===== src/rtl/operand_forward_stage.sv =====
// -----------------------------------------------------------------------------
// operand_forward_stage
//
// ID/EX pipeline register with operand forwarding and load-use interlock.
//
// The stage captures the decoded instruction (valid, rd, write enable, load
// flag, source addresses and register-file read data) into the EX register.
// Operands presented to EX are then bypassed from the MEM or WB stage when
// those stages are about to write the register the EX instruction reads.
// Forwarding is combinational from the EX-held source addresses. A load in EX
// whose destination is read by the instruction in ID stalls ID for LOAD_LAT
// cycles. During that time bubbles are inserted into EX.
//
// Parameters
//   XLEN     operand data width
//   NUM_SRC  source operands per instruction (1..3)
//   REG_AW   register address width
//   LOAD_LAT stall cycles per load-use hazard (1..3)
//
// Ports
//   clk, rst            clock (rising edge), asynchronous active-high reset
//   id_valid            ID holds a valid instruction
//   id_rs_addr          source addresses, source i in slice i
//   id_rs_data          register-file read data, source i in slice i
//   id_rd/id_wen        destination register and its write enable
//   id_is_load          instruction is a load
//   id_ready            ID may advance this cycle
//   flush               kill the instruction entering EX
//   ex_valid/ex_rd/ex_wen/ex_is_load   registered EX control fields
//   ex_op               forwarded operands, source i in slice i
//   fwd_sel             per-source select: 00 register, 01 WB, 10 MEM
//   mem_valid/mem_wen/mem_rd/mem_result   MEM stage write port
//   wb_valid/wb_wen/wb_rd/wb_data         WB stage write port
// -----------------------------------------------------------------------------
module operand_forward_stage #(
  parameter int XLEN     = 32,
  parameter int NUM_SRC  = 2,
  parameter int REG_AW   = 5,
  parameter int LOAD_LAT = 1
) (
  input  logic                      clk,
  input  logic                      rst,
  input  logic                      id_valid,
  input  logic [NUM_SRC*REG_AW-1:0] id_rs_addr,
  input  logic [NUM_SRC*XLEN-1:0]   id_rs_data,
  input  logic [REG_AW-1:0]         id_rd,
  input  logic                      id_wen,
  input  logic                      id_is_load,
  output logic                      id_ready,
  input  logic                      flush,
  output logic                      ex_valid,
  output logic [REG_AW-1:0]         ex_rd,
  output logic                      ex_wen,
  output logic                      ex_is_load,
  output logic [NUM_SRC*XLEN-1:0]   ex_op,
  output logic [2*NUM_SRC-1:0]      fwd_sel,
  input  logic                      mem_valid,
  input  logic                      mem_wen,
  input  logic [REG_AW-1:0]         mem_rd,
  input  logic [XLEN-1:0]           mem_result,
  input  logic                      wb_valid,
  input  logic                      wb_wen,
  input  logic [REG_AW-1:0]         wb_rd,
  input  logic [XLEN-1:0]           wb_data
);

  // Value loaded into the stall counter when a hazard is first seen. The
  // hazard cycle itself is one stall cycle, so the counter only covers the
  // remaining LOAD_LAT-1 cycles.
  localparam logic [1:0] STALL_LOAD = 2'(LOAD_LAT - 1);

  // ID/EX register
  logic                      r_ex_valid;
  logic [REG_AW-1:0]         r_ex_rd;
  logic                      r_ex_wen;
  logic                      r_ex_is_load;
  logic [NUM_SRC*REG_AW-1:0] r_ex_rs_addr;
  logic [NUM_SRC*XLEN-1:0]   r_ex_opnd;
  logic [1:0]                r_stall_cnt;

  // Combinational helpers
  logic [NUM_SRC-1:0]        w_rs_match_ex;
  logic [NUM_SRC*XLEN-1:0]   w_capture_data;
  logic                      w_ex_load_writes;
  logic                      w_hz;
  logic                      w_id_ready;
  logic                      w_mem_writes;
  logic                      w_wb_writes;

  // Qualified write ports; register 0 never counts as a write.
  assign w_mem_writes = mem_valid & mem_wen & (mem_rd != '0);
  assign w_wb_writes  = wb_valid  & wb_wen  & (wb_rd  != '0);

  genvar gi;
  generate
    for (gi = 0; gi < NUM_SRC; gi++) begin : g_src
      logic [REG_AW-1:0] w_id_rs;
      logic [REG_AW-1:0] w_ex_rs;
      logic              w_wt_hit;
      logic              w_mem_hit;
      logic              w_wb_hit;

      assign w_id_rs = id_rs_addr[gi*REG_AW +: REG_AW];
      assign w_ex_rs = r_ex_rs_addr[gi*REG_AW +: REG_AW];

      // Hazard comparison against the EX destination. The x0 exclusion is
      // applied once on ex_rd in the hazard term.
      assign w_rs_match_ex[gi] = (w_id_rs == r_ex_rd);

      // Write-through: the register file is written by WB on the same edge
      // that EX captures, so its read data is stale; take wb_data instead.
      assign w_wt_hit = w_wb_writes & (wb_rd == w_id_rs);
      assign w_capture_data[gi*XLEN +: XLEN] =
        w_wt_hit ? wb_data : id_rs_data[gi*XLEN +: XLEN];

      // Bypass selection, MEM is younger than WB so it wins a double hit.
      assign w_mem_hit = w_mem_writes & (mem_rd == w_ex_rs);
      assign w_wb_hit  = w_wb_writes  & (wb_rd  == w_ex_rs);

      assign fwd_sel[2*gi +: 2] = w_mem_hit ? 2'b10 :
                                  w_wb_hit  ? 2'b01 : 2'b00;

      assign ex_op[gi*XLEN +: XLEN] = w_mem_hit ? mem_result :
                                      w_wb_hit  ? wb_data    :
                                      r_ex_opnd[gi*XLEN +: XLEN];
    end
  endgenerate

  // Load-use hazard: the load in EX produces its data too late to be
  // forwarded to the instruction now in ID.
  assign w_ex_load_writes = r_ex_valid & r_ex_is_load & r_ex_wen & (r_ex_rd != '0);
  assign w_hz             = id_valid & w_ex_load_writes & (|w_rs_match_ex);
  assign w_id_ready       = ~(w_hz | (r_stall_cnt != 2'd0));

  always_ff @(posedge clk or posedge rst) begin
    if (rst) begin
      r_ex_valid   <= 1'b0;
      r_ex_rd      <= '0;
      r_ex_wen     <= 1'b0;
      r_ex_is_load <= 1'b0;
      r_ex_rs_addr <= '0;
      r_ex_opnd    <= '0;
      r_stall_cnt  <= 2'd0;
    end else begin
      // Stall counter; flush abandons any stall in progress.
      if (flush) begin
        r_stall_cnt <= 2'd0;
      end else if (r_stall_cnt != 2'd0) begin
        r_stall_cnt <= r_stall_cnt - 2'd1;
      end else if (w_hz) begin
        r_stall_cnt <= STALL_LOAD;
      end

      // EX register: flush or stall inserts a bubble. The other fields of a
      // bubble are never looked at, so they simply hold.
      if (flush || !w_id_ready) begin
        r_ex_valid <= 1'b0;
      end else begin
        r_ex_valid   <= id_valid;
        r_ex_rd      <= id_rd;
        r_ex_wen     <= id_wen;
        r_ex_is_load <= id_is_load;
        r_ex_rs_addr <= id_rs_addr;
        r_ex_opnd    <= w_capture_data;
      end
    end
  end

  assign id_ready   = w_id_ready;
  assign ex_valid   = r_ex_valid;
  assign ex_rd      = r_ex_rd;
  assign ex_wen     = r_ex_wen;
  assign ex_is_load = r_ex_is_load;

endmodule


===== config.mk =====
export PLATFORM = asap7
export DESIGN_NAME = operand_forward_stage
export DESIGN_NICKNAME = d
export VERILOG_FILES = /design/src/rtl/operand_forward_stage.sv
export SDC_FILE = /design/constraint.sdc
export NUM_CORES = 1
export LEC_CHECK = 0
export ABC_AREA = 1
export BUFFER_PORTS_ARGS = -buffer_cell BUFx3_ASAP7_75t_R
export CORE_MARGIN = 0.5
export CORE_UTILIZATION = 51
export CORNER = BC
export DETAILED_ROUTE_END_ITERATION = 10
export PLACE_DENSITY_LB_ADDON = 0.25
export REMOVE_ABC_BUFFERS = 1
export SYNTH_ARGS = -nofsm -noshare
export SYNTH_HDL_FRONTEND = slang
export SYNTH_SLANG_ARGS = --single-unit

===== constraint.sdc =====
# times in ps, capacitances in fF
create_clock -name clk -period 190 [get_ports clk]
set_input_delay 19 -clock clk [delete_from_list [all_inputs] [get_ports clk]]
set_output_delay 19 -clock clk [all_outputs]
set_load 10 [all_outputs]

### Word level (Yosys, flattened, before mapping)

Cells that the tools add are included.

* output and inout port bits: 77
* memory bits (read-only): 0
* bits of input ports: 163
* word-level logic and storage cells: 54
* memories: 0
* latch bits: 0
* flip-flop bits (word level): 84
* RAM bits: 0

* magnitude comparators: 0
* divide/modulo/power cells: 0
* bitwise logic cells: 17
* multiply operators: 0
* equality and inequality tests: 8
* $add $sub $neg: 1
* muxes and demuxes: 14
* reductions and logical operators: 7
* shift-type cells: 0

Operator list (number)
* two-way mux 32 bit: 6
* equality test 5 bit: 8
* AND 1 bit: 15
* nonzero test 5 bit: 3
* two-way mux 2 bit: 5
* two-way mux 1 bit: 3
* nonzero test 3 bit: 1
* nonzero test 2 bit: 1
* OR reduction 2 bit: 1
* subtractor 2 x 1 -> 2 bit, second input constant: 1
* logical OR 1 bit: 1
* NOT 1 bit: 1
* bitwise OR 1 bit: 1

### Longest topological paths before layout

Gate-level depths: netlist of run 1.

* depth after elaboration: 8
* depth in mapped cells: 11
* mapped depth without buffers: 8

### Least setup slack after synthesis of run 1

Ideal clock, no wire load.

* path type: register -> output
* from: register r_ex_rs_addr[0]
* to: output ex_op[10]
* data required time: 171.0 ps
* stages on the path, launching flop included: 9
* path slack: -40.2 ps
* arrival time: 211.2 ps
* buffers on the path: 2
* path through: DFFASRHQNx1 > XOR2x2 > NAND2x1 > OR4x1 > BUFx2 > NOR2x2 > BUFx2 > AOI21x1 > AOI21x1

* cells in the longest elaborated chain, start to end: 4
* elaborated cells on any way between the ends: 6
* those cells by class: eq/ne (2); mux (2); bitwise (2)

Ends and longest elaborated chain
* start, declared: line 77 `logic [NUM_SRC*REG_AW-1:0] r_ex_rs_addr;`
* start signal, assigned: line 163 `r_ex_rs_addr <= id_rs_addr;`
* equality test 5 bit: line 118 `assign w_wb_hit = w_wb_writes & (wb_rd == w_ex_rs);`
* AND 1 bit: line 118
* two-way mux 32 bit: line 124 `w_wb_hit ? wb_data :`
* two-way mux 32 bit (*): line 123 `assign ex_op[gi*XLEN +: XLEN] = w_mem_hit ? mem_result :`
* end, declared: line 55 `output logic [NUM_SRC*XLEN-1:0] ex_op,`

Every way passes the cells marked *; elsewhere a longest branch is shown, timed or not.

### Final worst setup path of run 1

* from: register r_ex_rs_addr[1]
* to: output ex_op[15]

The elaborated chain is that of the path after synthesis.

==> metrics.yaml, run 1 <==
run_status:
  run_status: "finished, violations left"
  failed_checks: "negative setup slack"
sta:
  finalSetupViolCount: 151
  finalCriticalPeriod_ps: 283.3
  final.setup_skew_ps: 4.143
  drv_slew: 0
  worstMarginPinSlew_ps: 114.6
  max_freq_mhz: 3530
  slew_headroom: 0.6420
  final.period_utilization: 1.491
  hold_viol: 0
  setup_slack_ps: -93.26
  rsz0062_at_grt: "true"
floorplanning:
  core-area_um2: 256.3
  die_h_um: 17.18
  rows: 59
  io-pin-count: 240
  die_x_um: 17.18
  initial_core_util: 0.5205
  dieArea_um2: 295.0
layout:
  num-nets-final: 1766
  multi_input_area_um2: 87.68
  fillers: 1196
  final_layout_size_suffix_gt1_frac: 0.4341
  final_cells: 1726
  seqCellArea_um2: 31.84
  synthToLayoutAreaGrowth_pct: 44.57
  antenna_cells: 0
setup_path:
  critPathCaptureType: "output pin"
  ff2ff_path_depth: 11
  worstPathArrival_ps: 264
  cpMaxStageDelayCell: "DFFASRHQNx1"
  cp_slowest_stage_delay_ps: 52
  start_kind: "flop"
  critPathMaxFanout: 17
  reg2reg_from: "ex_rd[3]$_DFFE_PP0N_"
  path_cells: "XOR2x2 -> NAND2x1 -> OR4x2 -> NOR2x2 -> BUFx12f -> AOI21x1 -> AOI21x1 -> BUFx6f"
  cpMostUsedCell: "AOI21x1"
  crit_required_ps: 171
  rr_endpoint: "r_ex_opnd[59]$_DFFE_PP0N_"
  crit_type: "reg -> out"
  ff2ff_setup_slack_ps: -45
grt:
  grt_use_total: 0.1507
  grt_pass1_wl_um: 5769
  grt.overflow.total: 0
  grt_pass1_vias: 11458
  grt_max_degree: 59
hold_path:
  min_delay_path_depth: 5
  hold_end: "r_ex_opnd[15]$_DFFE_PP0N_"
  hold_start: "wb_data[15]"
  hp-class: "in -> reg"
synth:
  syn_area_um2: 133.4
  ys_seq_area_frac: 0.2386
  ys_ff_latch: 84
  synth_top_area_frac: 0.2386
  async_reset_ff_frac: 1.000
  synth_top_area_cell: "DFFASRHQNx1"
  yosysWarnings: 1
  synth_ff_type: "DFFASRHQNx1"
  avgSynthCellArea_um2: 0.1259
  synthCells: 1060
  yosysMostFrequentCell: "AOI21x1"
  synth_area_leaders: "DFFASRHQNx1, AOI21x1, OAI21x1, NOR2x1, NOR2x2"
  synthTopCellsByCount: "AOI21x1, OAI21x1, INVx1"
  yosysUniqueCellTypes: 31
power_and_ir_drop:
  p_leak_uw: 0.1273
  power_density_mw_per_mm2: 12840
  ir_drop_v: 0.004279
  finalPower_uw: 2478
clock_network:
  clock_sinks: 84
  htree_levels: 3
  cts_tree: "done"
  clkTransAtPathRegs_ps: 21
  cts_buffers: 9
  cts_buffer_depth: 2
  cts_root_buf: "BUFx4"
  clkLatencyLatePin_ps: 50
route:
  m3WireLength_um: 1904
  ant_nets: 0
  drc: 0
  wl_per_cell_um: 2.093
  dr_wl_m4_um: 367
  vias_per_cell: 6.735
  vias: 11624
  routedLengthm2_um: 1234
  drt-total-wl_um: 3613
  drtIter0Drc: 143
  first_pass_iters: 4
run:
  drv_cap: 0
place:
  place_hpwl_um: 2714
  globalplace.congestion: 0.5725
  numPortBuffers: 239
  placed_cells: 1547
  pre_cts_ws_ps: -37.50
state kept, by name (all words and copies together), names as in the netlist:
register      flops
ex_rd             5
ex_is_load        1
ex_valid          1
r_stall_cnt       2
ex_wen            1
r_ex_opnd        64
r_ex_rs_addr     10
final cells by class:
type	count	area share
inverter	159	0.03673
multi-input combinational	727	0.4545
clock inverter	5	0.002192
timing repair buffer	538	0.2980
sequential	84	0.1651
tap	118	0.01784
tie	84	0.01905
clock buffer	11	0.006575
worst max-delay path: cells and delay by family (launching register included):
kind                   cells  cell delay (ps)
AO/OA/AOI/OAI              2               23
XOR/XNOR                   1               29
buffers and inverters      2               35
AND/OR/NAND/NOR            3               61
flip-flops                 1               52
power by group:
| group | switching, uW | leakage, uW | internal [uW] |
|---|---|---|---|
| logic | 801 | 0.116 | 596 |
| clock network | 259 | 0.00130 | 177 |
| registers | 27.9 | 0.0101 | 617 |
worst max path at each step:
stage | startpoint | end | depth (start not counted)
global placement | r_ex_rs_addr[0]$_DFFE_PP0N_ | ex_op[18] | 7
global route | r_ex_rs_addr[1]$_DFFE_PP0N_ | ex_op[10] | 8
CTS | r_ex_rs_addr[1]$_DFFE_PP0N_ | ex_op[15] | 8
detailed placement | r_ex_rs_addr[0]$_DFFE_PP0N_ | ex_op[3] | 7
floorplan | flush | r_ex_opnd[10]$_DFFE_PP0N_ | 4
finish | r_ex_rs_addr[1]$_DFFE_PP0N_ | ex_op[15] | 8
layout by cell type (no fill, tap or decap), types with 2 or more instances in the layout:
cell,instances
BUFx3,229
AOI21x1,195
OAI21x1,179
INVx1,154
BUFx2,145
BUFx6f,130
NOR2x1,126
NOR2x2,84
DFFASRHQNx1,84
TIEHIx1,84
NAND3x1,55
BUFx12f,25
XNOR2x2,23
NAND2x1,22
XOR2x2,19
BUFx4,9
BUFx4f,8
INVx3,5
AND2x2,4
INVx4,4
OR4x1,3
OR2x2,2
AOI22x1,2
NAND3x2,2
AND3x1,2
BUFx8,2
through the flow:
stage	area (um2)	setup TNS, ps	hold slack, ps	utilization
after floorplan	128.8	-82931	21.45	-
after global placement	169.8	-4149	31.48	0.6624
after detailed placement	169.8	-4341	32.34	0.6624
after CTS	189.4	-8331	0.07184	0.7389
after global routing	192.9	-10028	0.03780	0.7525
final	192.9	-8959	1.853	0.7525
logic make-up after synthesis:
logic type | synth area share
DFF | 0.2386
other | 0.0003278
buffers and inverters | 0.1142
xor gates and xnor gates | 0.05179
and+or+nand+nor | 0.2660
AOI/OAI and AO/OA | 0.3291
layer usage:
metal | share of wire | track usage
M2 | 0.34 | 0.3403
M3 | 0.53 | 0.3224
M4 | 0.10 | 0.03322
M5 | 0.029 | 0.03392
M6 | 0 | 0
M7 | 0 | 0
what timing repair did:
action                                  in CTS  in global routing
resized for setup                          169                 61
cloned                                       1                  4
endpoints found under the setup margin     151                153
endpoints found under the hold margin       98                  2
pin swaps                                   37                 11
hold buffers                               143                  2
setup buffers                               13                  3
Power figures use the tool's default switching activity.
==> run 2: changes to the inputs <==
--- a/config.mk
+++ b/config.mk
@@ -6,13 +6,14 @@
 export NUM_CORES = 1
 export LEC_CHECK = 0
 export ABC_AREA = 1
-export BUFFER_PORTS_ARGS = -buffer_cell BUFx3_ASAP7_75t_R
+export BUFFER_PORTS_ARGS = -buffer_cell BUFx2_ASAP7_75t_R
 export CORE_MARGIN = 0.5
 export CORE_UTILIZATION = 51
 export CORNER = BC
 export DETAILED_ROUTE_END_ITERATION = 10
 export PLACE_DENSITY_LB_ADDON = 0.25
 export REMOVE_ABC_BUFFERS = 1
+export SETUP_SLACK_MARGIN = 10.0
 export SYNTH_ARGS = -nofsm -noshare
 export SYNTH_HDL_FRONTEND = slang
 export SYNTH_SLANG_ARGS = --single-unit
==> run 2 against run 1 <==
Effect of this change:
- the flow still finishes with violations (negative setup slack)
- fmax grew 0.28%
- hold slack worse by 0.11 ps
- die area stayed put
- via count fell by 0.65%
- power down 3.5%
- sequential share of layout area is 0.39 points higher
- sequential cell count unchanged
- clock power down 9.6%
- cell count is 2.7% lower
- global-route usage shrank 0.77 points
- sequential power about the same
- critical path type unchanged
- highest routed layer unchanged
==> metrics.yaml, run 2 (same netlist as run 1, synthesis figures left out) <==
run_status:
  run_status: "finished, violations left"
  failed_checks: "negative setup slack"
place:
  place_hpwl_um: 2618
  globalplace.congestion: 0.5627
  numPortBuffers: 239
  placed_area_um2: 165.4
  pre_cts_ws_ps: -41.19
floorplanning:
  io-pin-count: 240
  dieArea_um2: 295.0
  core-area_um2: 256.3
  die_x_um: 17.18
  rows: 59
  die_h_um: 17.18
  initial_core_util: 0.5205
clock_network:
  clkTransAtPathRegs_ps: 23
  clock_sinks: 84
  clkLatencyLatePin_ps: 50
  cts_root_buf: "BUFx4"
  htree_levels: 3
  cts_buffers: 9
  cts_tree: "done"
  cts_buffer_depth: 2
hold_path:
  hp-class: "in -> reg"
  hold_end: "r_ex_opnd[57]$_DFFE_PP0N_"
  hold_start: "id_rs_data[57]"
  min_delay_path_depth: 6
route:
  drc: 0
  wl_per_cell_um: 2.092
  vias: 11548
  vias_per_cell: 6.878
  drt-total-wl_um: 3512
  first_pass_iters: 3
  ant_nets: 0
  drtIter0Drc: 140
setup_path:
  worstPathArrival_ps: 263
  crit_type: "reg -> out"
  start_kind: "flop"
  critPathCaptureType: "output pin"
  rr_endpoint: "r_ex_opnd[9]$_DFFE_PP0N_"
  critPathMaxFanout: 15
  crit_required_ps: 171
  reg2reg_from: "ex_rd[2]$_DFFE_PP0N_"
  ff2ff_path_depth: 13
  ff2ff_setup_slack_ps: -56
layout:
  layout_commonest_cell: "BUFx2"
  final_layout_size_suffix_gt1_frac: 0.4164
  final_cell_mix: "BUFx2, AOI21x1, OAI21x1, INVx1, NOR2x1"
  synthToLayoutAreaGrowth_pct: 41.22
  top_register: "r_ex_opnd"
  largest_reg_flops: 64
  fillers: 1163
  antenna_cells: 0
  num-nets-final: 1720
  postLayoutCellArea_um2: 188.4
  final_util: 0.7351
sta:
  hold_viol: 0
  final.period_utilization: 1.487
  hold-worst-slack_ps: 1.744
  rsz0062_at_grt: "true"
  slew_headroom: 0.6925
  finalCriticalPeriod_ps: 282.5
  finalSetupViolCount: 151
  drv_slew: 0
  max_freq_mhz: 3540
  setup_slack_ps: -92.45
  fin_tns_setup_ps: -9518
  final.setup_skew_ps: 5.087
  worstMarginPinSlew_ps: 98.41
grt:
  grt_pass1_wl_um: 5508
  grt.overflow.total: 0
  grt_pass1_vias: 11008
  grt_max_degree: 44
  grt_use_total: 0.1429
power_and_ir_drop:
  p_leak_uw: 0.1244
  ir_drop_v: 0.004850
  power_density_mw_per_mm2: 12680
run:
  drv_cap: 0
[run 2: worst max-delay path by stage]
stage                                      startpoint                   endpoint  depth (start not counted)
final                     r_ex_rs_addr[3]$_DFFE_PP0N_                  ex_op[27]                          8
after global placement    r_ex_rs_addr[3]$_DFFE_PP0N_                  ex_op[31]                          8
after detailed placement  r_ex_rs_addr[5]$_DFFE_PP0N_                  ex_op[60]                          7
after global routing      r_ex_rs_addr[0]$_DFFE_PP0N_                   ex_op[7]                          8
after floorplan                                 flush  r_ex_opnd[10]$_DFFE_PP0N_                          4
after CTS                 r_ex_rs_addr[0]$_DFFE_PP0N_                  ex_op[20]                          8
[run 2: layout make-up]
| cell class | count | area [um2] | share of cell area |
|---|---|---|---|
| Sequential cell | 84 | 31.84 | 0.1690 |
| Timing Repair Buffer | 492 | 52.98 | 0.2812 |
| Clock inverter | 4 | 0.3062 | 0.001625 |
| Tie cell | 84 | 3.674 | 0.01950 |
| Tap cell | 118 | 3.441 | 0.01826 |
| Multi-Input combinational cell | 727 | 87.89 | 0.4664 |
| Clock buffer | 11 | 1.166 | 0.006190 |
| Inverter | 159 | 7.130 | 0.03784 |
[run 2: critical path, cell delays in order, from the launching register on]
cell	delay, ps
DFFASRHQNx1	50
BUFx3	17
XNOR2x2	24
OR4x2	36
NOR2x2	14
BUFx6f	18
AOI21x1	12
AOI21x1	12
BUFx6f	18
[run 2: per-layer routing]
layer  share of wire  routed length, um  up-vias  GRT usage
M7                 0                  0        -          0
M6                 0                  0        0          0
M5             0.031                108        0    0.03446
M4              0.10                351      152    0.02613
M3              0.52               1816      809     0.2976
M2              0.35               1236     6302     0.3367
M1                 -                  -     4285          -
[run 2: stage by stage]
stage          total power [uW]  std cells
2_1_floorplan              1542       1054
3_3_place_gp               1810       1541
3_5_place_dp               1816       1541
4_1_cts                    2348       1662
5_1_grt                    2454       1679
6_report                   2390       1679
[run 2: timing repair]
action | CTS | global route
gates cloned | 1 | 6
setup buffers | 13 | 11
hold buffers | 92 | 1
endpoints found under the setup margin | 154 | 155
endpoints found under the hold margin | 98 | 1
gates resized for setup | 223 | 102
pin swaps | 10 | 65
[run 2: power breakdown]
part	internal [uW]	switching, uW	total [uW]
Clock	155	239	394
Combinational	558	793	1350
Sequential	617	27.7	645
Total	1330	1060	2390
==> run 3: changes to the inputs <==
--- a/config.mk
+++ b/config.mk
@@ -11,7 +11,7 @@
 export CORE_UTILIZATION = 51
 export CORNER = BC
 export DETAILED_ROUTE_END_ITERATION = 10
-export PLACE_DENSITY_LB_ADDON = 0.25
+export PLACE_DENSITY = 0.89
 export REMOVE_ABC_BUFFERS = 1
 export SETUP_SLACK_MARGIN = 10.0
 export SYNTH_ARGS = -nofsm -noshare
==> run 3 against run 2 <==
Effect of this change:
- sequential cell count unchanged
- non-clock buffer count decreased by 8
- design area rose by 0.77%
- setup slack worse by 10 ps
- count of clock-buffer cells in the layout increased by 3
- cell count is 0.42% lower
- core utilization is 0.57 points higher
- die area did not move
- the run still ends with negative setup slack unresolved
- global-route usage is 1.7 points higher
- first-iteration DRC count grew 39%
==> metrics.yaml, run 3 (same netlist as run 1, synthesis figures left out) <==
setup_path:
  start_kind: "flop"
  ff2ff_path_depth: 12
  reg2reg_from: "ex_rd[3]$_DFFE_PP0N_"
  cp_slowest_stage_delay_ps: 51
  ff2ff_setup_slack_ps: -60
  critPathCaptureType: "output pin"
  critPathLaunch: "r_ex_rs_addr[1]$_DFFE_PP0N_"
  critPathMaxFanout: 21
  path_buf_inv: 2
  crit_family: "flip-flops"
  cpMaxStageDelayCell: "DFFASRHQNx1"
  crit_type: "reg -> out"
  crit_required_ps: 171
  endpoint: "ex_op[4]"
  worstPathArrival_ps: 274
  cpMostUsedCell: "AOI21x1"
  rr_endpoint: "r_ex_opnd[8]$_DFFE_PP0N_"
  path_cells: "XNOR2x2 -> OR4x1 -> NOR3x2 -> BUFx12f -> AOI21x1 -> AOI21x1 -> BUFx6f"
  cp.depth: 7
power_and_ir_drop:
  finalPower_uw: 2529
  seqPwrFrac: 0.256
  p_leak_uw: 0.1264
  power_density_mw_per_mm2: 13320
  pwr-share-comb: 0.547
  ir_drop_v: 0.005286
  p_int_uw: 1433
  switching_share: 0.4332
  p_switching_uw: 1096
  p_clk_frac: 0.197
run:
  drv_cap: 0
sta:
  setup_slack_ps: -102.7
  max_freq_mhz: 3416
  finalCriticalPeriod_ps: 292.7
  drv_slew: 0
  worstMarginPinSlew_ps: 177.7
  fin_tns_setup_ps: -10483
  final.period_utilization: 1.541
  final.setup_skew_ps: 4.322
  finalSetupViolCount: 151
  rsz0062_at_grt: "true"
  hold_viol: 0
  hold-worst-slack_ps: 1.813
  slew_headroom: 0.4448
grt:
  grt_pass1_wl_um: 5986
  grt_pass1_vias: 11447
  grt_use_total: 0.1595
  grt.overflow.total: 0
  grt_max_degree: 49
clock_network:
  clkLatencyLatePin_ps: 50
  cts_buffers: 9
  cts_buffer_depth: 2
  cts_tree: "done"
  clkTransAtPathRegs_ps: 22
  clock_sinks: 84
  htree_levels: 3
  cts_root_buf: "BUFx4"
place:
  numPortBuffers: 239
  place_hpwl_um: 2721
  globalplace.congestion: 0.5625
  placed_area_um2: 166.1
  pre_cts_ws_ps: -42.36
layout:
  synthToLayoutAreaGrowth_pct: 42.31
  top_register: "r_ex_opnd"
  fillers: 957
  layout_commonest_cell: "BUFx2"
  final_layout_size_suffix_gt1_frac: 0.4279
  num-nets-final: 1712
  antenna_cells: 0
  final_cell_mix: "BUFx2, AOI21x1, OAI21x1, INVx1, BUFx6f"
  postLayoutCellArea_um2: 189.9
  largest_reg_flops: 64
floorplanning:
  dieArea_um2: 295.0
  io-pin-count: 240
  initial_core_util: 0.5205
  die_x_um: 17.18
  rows: 59
  core-area_um2: 256.3
  die_h_um: 17.18
hold_path:
  hold_start: "wb_data[26]"
  hp-class: "in -> reg"
route:
  first_pass_iters: 4
  drtIter0Drc: 195
  wl_per_cell_um: 2.438
  drt-total-wl_um: 4076
  vias_per_cell: 7.160
  ant_nets: 0
  drc: 0
  vias: 11972
run_status:
  run_status: "finished, violations left"
  failed_checks: "negative setup slack"
## run 3: changes by cell type in the layout (fill, tap and decap cells not counted), moves of 3 or more
cell     change
BUFx2        -9
NOR2x2      +16
NOR2x1      -16
NAND3x1      -5
BUFx4f       +9
NAND3x2      +5
BUFx6f       -6
BUFx12       +3
## run 3: how the worst min path moves through the flow
stage | endpoint | depth (start not counted)
after floorplan | r_ex_rs_addr[5]$_DFFE_PP0N_ | 2
after global placement | ex_wen$_DFFE_PP0N_ | 3
after detailed placement | ex_wen$_DFFE_PP0N_ | 3
after CTS | r_ex_opnd[58]$_DFFE_PP0N_ | 5
after global routing | r_ex_opnd[58]$_DFFE_PP0N_ | 5
final | r_ex_opnd[58]$_DFFE_PP0N_ | 5
## run 3: what timing repair did
action                                  CTS  global route
endpoints found under the hold margin   100             1
endpoints found under the setup margin  155           156
gates resized for setup                 243           111
hold buffers                             85             1
setup buffers                             9             7
cloned                                    1             3
pin swaps                                17           100
## run 3: layout make-up
cell class	count	area, um2	share of cell area
multi-input cells	727	89.54	0.4715
flip-flops and latches	84	31.84	0.1677
well taps	118	3.441	0.01812
repair buffers	484	52.15	0.2746
tie cells	84	3.674	0.01935
inverters	159	7.232	0.03808
clock buffers	14	1.866	0.009828
clock inverters	2	0.1458	0.0007678
## run 3: routing by layer
metal | track usage | wire, um
M2 | 0.3318 | 1184
M3 | 0.3627 | 2239
M4 | 0.02876 | 485
M5 | 0.04559 | 166
M6 | 0 | 0
M7 | 0 | 0
## run 3: stage by stage
stage,utilization,instances
after floorplan,-,1054
after CTS,0.7160,1662
after detailed placement,0.6479,1551
after global routing,0.7408,1672
after global placement,0.6479,1551
final,0.7408,1672
## run 3: worst register-to-register path, stage by stage (launching register included)
cell	delay, ps
DFFASRHQNx1	56
BUFx3	21
XNOR2x2	21
NOR2x1	10
NAND3x1	13
NAND2x1	10
AOI21x1	15
BUFx6f	17
BUFx6f	13
BUFx12f	15
BUFx12f	22
AOI21x1	9
NOR2x1	13
## run 3: power by group through the flow
| stage | registers, uW | logic (uW) | clock network, uW |
|---|---|---|---|
| floorplan | 666 | 876 | 0 |
| global placement | 660 | 1150 | 0 |
| detailed placement | 662 | 1160 | 0 |
| CTS | 646 | 1310 | 493 |
| global route | 649 | 1420 | 514 |
| finish | 647 | 1380 | 499 |
